===== src/rtl/full_subtractor_cell.sv =====
// One-bit full subtractor cell: difference and borrow-out from x - y - b_in.
module full_subtractor_cell (
  input  logic x,
  input  logic y,
  input  logic b_in,
  output logic d,
  output logic b_out
);

  logic w_xy_xor;

  assign w_xy_xor = x ^ y;
  assign d        = w_xy_xor ^ b_in;
  // Borrow when y exceeds x, or when the bits match and a borrow ripples in.
  assign b_out    = (~x & y) | (~w_xy_xor & b_in);

endmodule


===== src/rtl/full_subtractor.sv =====
// Ripple-borrow WIDTH-bit subtractor (x - y - c_in) with registered difference,
// borrow-out and valid.
module full_subtractor #(
  parameter int unsigned WIDTH = 1
) (
  input  logic             clk,
  input  logic             rst,
  input  logic [WIDTH-1:0] x,
  input  logic [WIDTH-1:0] y,
  input  logic             c_in,
  input  logic             in_valid,
  output logic [WIDTH-1:0] diff,
  output logic             c_out,
  output logic             out_valid
);

  logic [WIDTH:0]   w_borrow;
  logic [WIDTH-1:0] w_diff;

  logic [WIDTH-1:0] r_diff;
  logic             r_c_out;
  logic             r_out_valid;

  assign w_borrow[0] = c_in;

  for (genvar i = 0; i < WIDTH; i++) begin : g_cell
    full_subtractor_cell u_cell (
      .x     (x[i]),
      .y     (y[i]),
      .b_in  (w_borrow[i]),
      .d     (w_diff[i]),
      .b_out (w_borrow[i+1])
    );
  end

  // Result registers only load on valid; out_valid tracks in_valid every cycle.
  always_ff @(posedge clk) begin
    if (rst) begin
      r_diff      <= '0;
      r_c_out     <= 1'b0;
      r_out_valid <= 1'b0;
    end else begin
      r_out_valid <= in_valid;
      if (in_valid) begin
        r_diff  <= w_diff;
        r_c_out <= w_borrow[WIDTH];
      end
    end
  end

  assign diff      = r_diff;
  assign c_out     = r_c_out;
  assign out_valid = r_out_valid;

endmodule


===== config.mk =====
export PLATFORM = asap7
export DESIGN_NAME = full_subtractor
export DESIGN_NICKNAME = d
export VERILOG_FILES = /design/src/rtl/full_subtractor_cell.sv /design/src/rtl/full_subtractor.sv
export SDC_FILE = /design/constraint.sdc
export NUM_CORES = 1
export LEC_CHECK = 0
export BUFFER_PORTS_ARGS = -buffer_cell BUFx2_ASAP7_75t_R
export CORE_AREA = 0.5 0.5 4.6 4.8
export CORNER = TC
export DETAILED_ROUTE_END_ITERATION = 10
export DIE_AREA = 0 0 5.1 5.3
export SLEW_MARGIN = 20
export SYNTH_ARGS = -nofsm -noshare
export SYNTH_HDL_FRONTEND = slang
export SYNTH_SLANG_ARGS = --single-unit
export TNS_END_PERCENT = 5

===== constraint.sdc =====
# times in ps, capacitances in fF
create_clock -name clk -period 170 [get_ports clk]
set_clock_uncertainty 20 [all_clocks]
set_input_delay 34 -clock clk [delete_from_list [all_inputs] [get_ports clk]]
set_output_delay 34 -clock clk [all_outputs]
set_load 2 [all_outputs]

; After elaboration in Yosys (flattened, before gate mapping)
; Cells that the tools add are included.
[word_totals]
register_bits = 3
inputBits = 6
out_inout_bits = 3
word_cells = 10
[classes]
bitwise_logic = 7
[ops]
columns = operator, n
row1 = bitwise AND 1 bit, 2
row2 = NOT 1 bit, 2
row3 = XOR 1 bit, 2
row4 = bitwise OR 1 bit, 1

; Depth between registers and ports, before layout
; Gate-level depths: netlist of the first run.
[logic_depth]
word_depth = 4
mapped_depth = 4
mapped_depth_nobuf = 4

; Modules after synthesis
; From an unflattened synthesis of the first run, not the netlist that was laid out.
[unflattened]
cells_unflattened = 17
area_unflattened_um2 = 2.041
[by_module_without_submodules]
columns = module, n_inst, cells_per_inst, area_each_um2, seq_area_each_um2
row1 = full_subtractor, 1, 14, 1.691, 0.875
row2 = full_subtractor_cell, 1, 3, 0.350, 0.000

; Worst setup path before layout of the first run
; Ideal clock, no wire load.
[synth_path]
path_kind = input to register
startpoint = input x
endpoint = register r_diff, in the netlist diff
setup_time_ps = 17.4
t_arrival_ps = 125.5
t_required_ps = 132.6
path_slack_ps = 7.0
path_stages = 4
path_buffers = 0
path_cell_list = INVx1 -> FAx1 -> AND2x2 -> OA21x2
[synth_via]
elab_chain_len = 2
[synth_rtl]
columns = item, line_no
row1 = start: declaration, full_subtractor.sv:8  ; input logic [WIDTH-1:0] x,
row2 = XOR 1 bit, full_subtractor_cell.sv:12  ; assign w_xy_xor = x ^ y;
row3 = XOR 1 bit, full_subtractor_cell.sv:13  ; assign d = w_xy_xor ^ b_in;
row4 = net g_cell[0].u_cell.d, full_subtractor_cell.sv:6  ; output logic d,
row5 = end signal: assignment, full_subtractor.sv:45  ; r_diff <= w_diff;
row6 = end: declaration, full_subtractor.sv:20  ; logic [WIDTH-1:0] r_diff;
; The timed path passes the listed nets, and every way through them passes these cells.
; A chain may end at the register's enable or synchronous reset.

; Worst setup path in the final report of the first run
[layout_path]
startpoint = register r_diff, in the netlist diff
endpoint = output diff
[layout_lines]
columns = item, line_no
row1 = end: declaration, full_subtractor.sv:12  ; output logic [WIDTH-1:0] diff,
; No word-level cell between the ends.

==> results.txt, run 1 <==
Die W: 5.10 µm
P_leak: 0.00274 µW
Fillers: 92
RSZ-0062 raised after global routing: yes
Commonest non-fill, non-tap cell in the layout: BUFx2
Grt total ovfl: 0
Most frequent cells in the layout: BUFx2 (9), INVx1 (4), DFFHQNx1 (3), BUFx3 (3), AND2x2 (2)
ANT nets after route: 0
CTS Buffer Depth: 2
Num CTS Buffers: 3
Critical path class: flop to output pin
Measured slew at the worst slew-check pin: 39.2 ps
Initial DRT Pass Iterations: 1
Design area: 3.82 µm²
Post-route worst setup slack: -0.455 ps
Crit path DAT: 116 ps
# diodes: 0
Area of the mapped netlist: 1.88 µm²
Synthesis-to-layout area growth: 103%
Final Util: 0.233
CP delay by family, top: flip-flops
Headroom to the max-slew limit: 0.877
Initial DRC count: 0
FP Rows: 15
H-tree depth: 1
Failing checks: setup timing
Max Fclk: 5.87 GHz
Clock transition at path regs: 9 ps
Bufs and invs on worst path: 2
I/O pin total: 9
WL/cell: 0.517 µm
Hold slack: 5.62 ps
Power per standard cell area: 18,400 mW/mm²
Worst Hold Class: primary input to flop
Post-Synthesis Mean Instance Area: 0.125 µm²
Fin crit period: 170 ps
First-pass GRT wire length: 50 µm
Unique cell type count in the Yosys netlist: 9
Area after DPL: 3.34 µm²
Maxcap violations: 0
Cell Chain, Critical Path: INVx1 -> BUFx3
TNS Setup: -0.455 ps
Post-route DRC: 0
Total GRT Usage: 0.0210
Yosys warns: 1
Cells after Synth: 15
Status: finished, violations left
Final Hold Vio Count: 0
Vias in the first global route: 156
Fin. max-slew vios: 0
Root buf cell: BUFx2
Final Setup Violations: 1
Worst-skew pair later-pin latency: 34 ps
Worst Setup Start Kind: flop
Slowest stage delay, CP: 51 ps
Input/output buffers: 8
Fraction of layout cells with a size suffix above 1: 0.643
Nets: 36
Via count: 151
Hold_buf cts: 0
Final WL: 30 µm
Starting Density: 0.115
Post-Place Cells: 53
Post-Layout Cell Count: 58
Largest net degree at the start of global routing: 6
Peak supply drop: 0.00247 V
Vias per inst: 2.60
Die footprint: 27.0 µm²
CP required: 116 ps
Slowest cell on the critical path: DFFHQNx1
Register area share after synthesis: 0.465
Multi-input gate area: 0.773 µm²
Tcrit/Tclk final: 1.00
Count of state elements after synthesis: 3
Mapped Nets: 22
CORE AREA: 16.4 µm²
DPL Wire Length: 27.1 µm
CP Max Fanout: 2
# clock sinks: 3
Die Ht: 5.30 µm
CP Capture Type: output pin
Final GP Congestion: 0.472
CTS tree: built
Sequential cell area: 0.875 µm²
-- sequential cells by signal (all words and copies together) (netlist names) --
| signal | count |
|---|---|
| diff | 1 |
| out_valid | 1 |
| c_out | 1 |
-- repair_timing --
action                                  4_1_cts  5_1_grt
setup buffers                                 1        0
resized for setup                             2        2
endpoints found under the setup margin        2        3
gates cloned                                  0        0
-- cell usage after synthesis --
cell      n  area [µm²]
INVx1     4       0.175
DFFHQNx1  3       0.875
AND2x2    2       0.175
FAx1      1       0.204
INVx2     1      0.0583
NAND2x1   1      0.0875
NOR2x1    1      0.0875
OA211x2   1       0.117
OA21x2    1       0.102
-- cell type report --
| cell class | instances | area share |
|---|---|---|
| clock buffers | 4 | 0.0763 |
| inverters | 5 | 0.0611 |
| multi-input cells | 7 | 0.202 |
| flip-flops and latches | 3 | 0.229 |
| well taps | 30 | 0.229 |
| repair buffers | 9 | 0.202 |
-- layer usage --
| layer | routed length [µm] | vias to the layer above | part of all wire | global-route usage |
|---|---|---|---|---|
| M7 | 0 | - | 0 | 0 |
| M6 | 0 | 0 | 0 | 0 |
| M5 | 6 | 0 | 0.20 | 0.0483 |
| M4 | 5 | 7 | 0.17 | 0.00885 |
| M3 | 9 | 14 | 0.30 | 0.0196 |
| M2 | 9 | 64 | 0.30 | 0.0339 |
| M1 | - | 66 | - | - |
-- worst min-delay path: stages --
cell and delay (ps):
BUFx2 13, INVx1 8, OA21x2 16
-- power breakdown --
group | switching, µW | total [µW] | internal [µW]
registers | 0.632 | 23.4 | 22.8
clock network | 10.7 | 34.1 | 23.4
logic | 5.07 | 12.7 | 7.62
-- per-stage QoR --
step / power (µW) / setup WS (ps)
final: 70.2 / -0.455
after global routing: 73.4 / -5.11
after CTS: 70.5 / -1.53
after detailed placement: 34.7 / -15.1
after global placement: 34.6 / -13.5
after floorplan: 30.0 / 7.03
-- cells by family after synthesis --
kind of cell | Yosys count | synth area share
buffers and inverters | 5 | 0.124
adders and majority gates | 1 | 0.109
AOI/OAI and AO/OA | 2 | 0.116
DFF | 3 | 0.465
and+or+nand+nor | 4 | 0.186
-- path summary, 6_finish.rpt --
check	slack [ps]	cells past startpoint	end	startpoint
worst max register to register	36	3	diff	diff
worst max-delay path	-0.5	2	diff	diff
worst min register to register	58	2	c_out	c_out
worst min-delay path	6	3	diff	rst
No activity file was read; power rests on OpenSTA's default activity.
==> run 2: changes to the inputs <==
--- a/config.mk
+++ b/config.mk
@@ -10,8 +10,11 @@
 export CORNER = TC
 export DETAILED_ROUTE_END_ITERATION = 10
 export DIE_AREA = 0 0 5.1 5.3
+export PLACE_DENSITY = 0.35
 export SLEW_MARGIN = 20
 export SYNTH_ARGS = -nofsm -noshare
 export SYNTH_HDL_FRONTEND = slang
+export SYNTH_HIERARCHICAL = 1
+export SYNTH_MINIMUM_KEEP_SIZE = 0
 export SYNTH_SLANG_ARGS = --single-unit
 export TNS_END_PERCENT = 5
==> run 2 against run 1 <==
  * The flow still finishes with violations (setup timing)
  * First-iteration DRC count unchanged
  * Synthesized area is 8.5% higher
  * Fmax down 0.11%
  * Worst hold slack better by 1.0 ps
  * Die area unchanged
  * Sequential share of layout area decreased by 1.5 points
  * Largest cell class is now non-clock buffers
  * Largest power group unchanged
  * Highest routed layer unchanged
==> results.txt, run 2 <==
Status: finished, violations left
Failing checks: setup timing
Maxcap violations: 0
# clock sinks: 3
CP required: 116 ps
RSZ-0062 raised after global routing: yes
Post-Synthesis Mean Instance Area: 0.120 µm²
Yosys warns: 33
Unique cell type count in the Yosys netlist: 7
Ys async rst share: 0
Peak supply drop: 0.00307 V
Post-synth top cells: INVx1 (4), AND2x2 (3), DFFHQNx1 (3)
Num CTS Buffers: 3
Via count: 162
Die Ht: 5.30 µm
Final GP Congestion: 0.472
Sw Ratio: 0.236
CP Capture Type: output pin
Area share of the largest cell type after synthesis: 0.429
Fin crit period: 171 ps
Sequential share of power: 0.326
CORE AREA: 16.4 µm²
Synth area leaders: DFFHQNx1 (43%), AND2x2 (13%), FAx1 (10%)
Clock network power share: 0.477
Cells after Synth: 17
Critical path class: flop to output pin
First-pass GRT wire length: 55 µm
Total power: 71.6 µW
Die W: 5.10 µm
WL/cell: 0.484 µm
P_leak: 0.00315 µW
Vias per inst: 2.61
Fin. max-slew vios: 0
Count of state elements after synthesis: 3
ANT nets after route: 0
Final Util: 0.250
Largest net degree at the start of global routing: 6
Cell with the most instances after synthesis: INVx1
M2 Routed Length: 11 µm
Synthesis-to-layout area growth: 101%
Psw: 16.9 µW
Tcrit/Tclk final: 1.00
Grt total ovfl: 0
FP Rows: 15
Post-route DRC: 0
Commonest non-fill, non-tap cell in the layout: BUFx2
Total GRT Usage: 0.0207
Root buf cell: BUFx2
Worst-skew pair later-pin latency: 34 ps
Nets: 40
Comb pwr share: 0.197
Crit path DAT: 117 ps
Post-route worst setup slack: -0.641 ps
Fillers: 88
Measured slew at the worst slew-check pin: 52.0 ps
CP Max Fanout: 2
Internal power: 54.7 µW
Dpl ws: -17.9 ps
Final Setup Violations: 2
Initial DRC count: 0
CTS Buffer Depth: 2
Clock transition at path regs: 10 ps
I/O pin total: 9
Vias in the first global route: 184
H-tree depth: 1
Final Hold Vio Count: 0
Area of the mapped netlist: 2.04 µm²
Routed wl M4: 5 µm
M3 routed WL: 10 µm
Die footprint: 27.0 µm²
Final WL: 30 µm
Mapped Nets: 24
# diodes: 0
Power per standard cell area: 17,500 mW/mm²
Input/output buffers: 8
Hold_buf cts: 0
Initial DRT Pass Iterations: 1
Worst Setup Start Kind: flop
Most frequent cells in the layout: BUFx2 (9), BUFx3 (6), INVx1 (4)
Max Fclk: 5.86 GHz
Register area share after synthesis: 0.429
Fraction of layout cells with a size suffix above 1: 0.688
Top FF cell, synth: DFFHQNx1
Starting Density: 0.124
Cell taking the most area after synthesis: DFFHQNx1
CTS tree: built
Worst Hold Class: primary input to flop
Headroom to the max-slew limit: 0.837
[run 2: cell count changes after synthesis]
cell,delta
OA211x2,-1
NOR2x1,+1
INVx2,-1
AND2x2,+1
OA21x2,+1
INVx3,+2
NAND2x1,-1
[run 2: final cells by class]
type,count,area (µm²),area share
clock buffers,4,0.292,0.0712
inverters,6,0.321,0.0783
multi-input cells,8,0.846,0.206
flip-flops and latches,3,0.875,0.214
well taps,30,0.875,0.214
repair buffers,11,0.889,0.217
[run 2: logic make-up after synthesis]
group	count (synthesis)	share of synthesized area
buf+inv	6	0.157
simple gates	5	0.214
flops	3	0.429
compound gates	2	0.100
fa+ha+maj	1	0.100
[run 2: repair_timing]
item	4_1_cts	5_1_grt
gates resized for setup	2	1
setup endpoints to repair	2	3
setup buffers	2	1
[run 2: power by group through the flow]
stage | clock network, µW | logic [µW] | registers (µW)
2_1_floorplan | 0 | 6.83 | 23.9
3_3_place_gp | 0 | 11.4 | 24.0
3_5_place_dp | 0 | 11.5 | 24.0
4_1_cts | 34.5 | 13.5 | 23.4
5_1_grt | 35.8 | 14.9 | 23.4
6_report | 34.1 | 14.1 | 23.3
[run 2: stage by stage]
step                instances  hold WS (ps)  setup TNS, ps  instance area, µm²
floorplan                  17          21.0              0                2.04
global placement           55          43.4          -16.7                3.50
detailed placement         55          43.9          -19.5                3.50
CTS                        61          6.69          -1.81                3.99
global route               62          6.90          -9.05                4.10
finish                     62          6.64         -0.819                4.10
[run 2: final timing paths]
kind | from | endpoint | slack [ps] | cells past startpoint
worst min register to register | diff | diff | 68 | 3
worst max register to register | c_out | c_out | 20 | 4
worst max-delay path | c_out | c_out | -0.6 | 2
worst min-delay path | rst | c_out | 7 | 3
[run 2: worst max-delay path, stage by stage (launching register included)]
cell	delay [ps]
DFFHQNx1	51
INVx1	12
BUFx3	19
[run 2: layer usage]
metal / global-route usage / up-vias / part of all wire
M1: - / 74 / -
M2: 0.0341 / 70 / 0.37
M3: 0.0269 / 12 / 0.33
M4: 0.0212 / 6 / 0.17
M5: 0.0250 / 0 / 0.067
M6: 0 / 0 / 0
M7: 0 / - / 0
==> run 3: changes to the inputs <==
--- a/config.mk
+++ b/config.mk
@@ -11,6 +11,7 @@
 export DETAILED_ROUTE_END_ITERATION = 10
 export DIE_AREA = 0 0 5.1 5.3
 export PLACE_DENSITY = 0.35
+export SKIP_CTS_REPAIR_TIMING = 1
 export SLEW_MARGIN = 20
 export SYNTH_ARGS = -nofsm -noshare
 export SYNTH_HDL_FRONTEND = slang
==> run 3 against run 2 <==
  * The run still ends with setup timing unresolved
  * Utilization shrank 0.53 points
  * First-iteration DRC count unchanged
  * Sequential power is essentially flat
  * Routed wire length shrank 3.3%
  * Worst hold slack better by 0.16 ps
  * Clock-buffer cell count unchanged
  * Sequential share of layout area grew 0.47 points
  * Design area is 2.1% lower
  * Setup slack worse by 0.13 ps
  * Die area did not move
  * Largest cell class is now flip-flops and latches
  * Highest routed layer unchanged
==> results.txt, run 3 (same netlist as run 2, synthesis figures left out) <==
Die W: 5.10 µm
Maxcap violations: 0
Power per standard cell area: 17,600 mW/mm²
Die footprint: 27.0 µm²
CP Capture Type: output pin
First-pass GRT wire length: 50 µm
# clock sinks: 3
Routed wl M4: 5 µm
Initial DRT Pass Iterations: 1
Critical path class: flop to output pin
RSZ-0062 raised after global routing: yes
Largest net degree at the start of global routing: 6
Peak supply drop: 0.00295 V
Max Fclk: 5.86 GHz
Final WL: 29 µm
Slowest cell on the critical path: DFFHQNx1
Measured slew at the worst slew-check pin: 52.0 ps
Fillers: 89
Fin crit period: 171 ps
Initial DRC count: 0
Final GP Congestion: 0.472
Headroom to the max-slew limit: 0.837
Commonest non-fill, non-tap cell in the layout: BUFx2
Vias per inst: 2.62
# diodes: 0
P_leak: 0.00300 µW
Starting Density: 0.124
Cell Chain, Critical Path: INVx1 -> BUFx3
Final Setup Violations: 2
Sequential cell area: 0.875 µm²
CP Max Fanout: 2
Grt total ovfl: 0
Design area: 4.01 µm²
Final Util: 0.244
Total GRT Usage: 0.0195
Die Ht: 5.30 µm
Area after DPL: 3.50 µm²
CTS tree: built
ANT nets after route: 0
Input/output buffers: 8
Nets: 39
Vias in the first global route: 169
Worst Hold Class: primary input to flop
Final Hold Vio Count: 0
M3 routed WL: 10 µm
Via count: 160
Slowest stage delay, CP: 51 ps
CORE AREA: 16.4 µm²
Synthesis-to-layout area growth: 96.4%
CP required: 116 ps
Worst Setup Start Kind: flop
Post-route worst setup slack: -0.771 ps
CTS Buffer Depth: 2
I/O pin total: 9
Post-route DRC: 0
Num CTS Buffers: 3
WL/cell: 0.475 µm
Status: finished, violations left
Root buf cell: BUFx2
Crit path DAT: 117 ps
Multi-input gate area: 0.846 µm²
Failing checks: setup timing
Clock transition at path regs: 9 ps
Fraction of layout cells with a size suffix above 1: 0.677
M2 Routed Length: 10 µm
Top sig layer: M5
Fin. max-slew vios: 0
FP Rows: 15
Tcrit/Tclk final: 1.00
H-tree depth: 1
Bufs and invs on worst path: 2
Worst-skew pair later-pin latency: 34 ps
Most frequent cells in the layout: BUFx2 (9), BUFx3 (5), INVx1 (4)
CP delay by family, top: flip-flops
Dpl ws: -17.9 ps
## run 3: cell count changes in the layout (fill, tap and decap cells not counted), sizes merged
cell / change
BUF: -1
## run 3: cell type report
cell class                      instances  area share
Sequential cell                         3       0.218
Tap cell                               30       0.218
Multi-Input combinational cell          8       0.211
Timing Repair Buffer                   10       0.200
Inverter                                6      0.0800
Clock buffer                            4      0.0727
## run 3: where the power goes
| group | switching [µW] | internal, µW |
|---|---|---|
| combinational | 5.48 | 8.02 |
| sequential | 0.617 | 22.7 |
| clock | 10.5 | 23.4 |
## run 3: per-stage QoR
step / hold WS [ps] / std cells / power, µW / TNS, ps
floorplan: 21.0 / 17 / 30.7 / 0
global placement: 43.4 / 55 / 35.4 / -16.7
detailed placement: 43.9 / 55 / 35.4 / -19.5
CTS: 6.69 / 59 / 69.5 / -13.0
global route: 7.13 / 61 / 73.3 / -9.50
finish: 6.80 / 61 / 70.7 / -0.925
## run 3: worst paths after layout
path | cells after the start | to | slack (ps) | startpoint
worst max-delay path | 2 | c_out | -0.8 | c_out
worst min-delay path | 3 | diff | 7 | rst
worst max register to register | 3 | diff | 34 | diff
worst min register to register | 3 | c_out | 66 | c_out
## run 3: layer usage
metal  vias to the layer above  track usage
M6                           0            0
M2                          70       0.0325
M5                           0       0.0250
M3                          12       0.0220
M4                           6       0.0230
M7                           -            0
M1                          72            -
## run 3: worst register-to-register path, stage by stage, from the launching register on
cell and delay (ps):
DFFHQNx1 51, BUFx3 23, NOR2x1 10, OA21x2 21
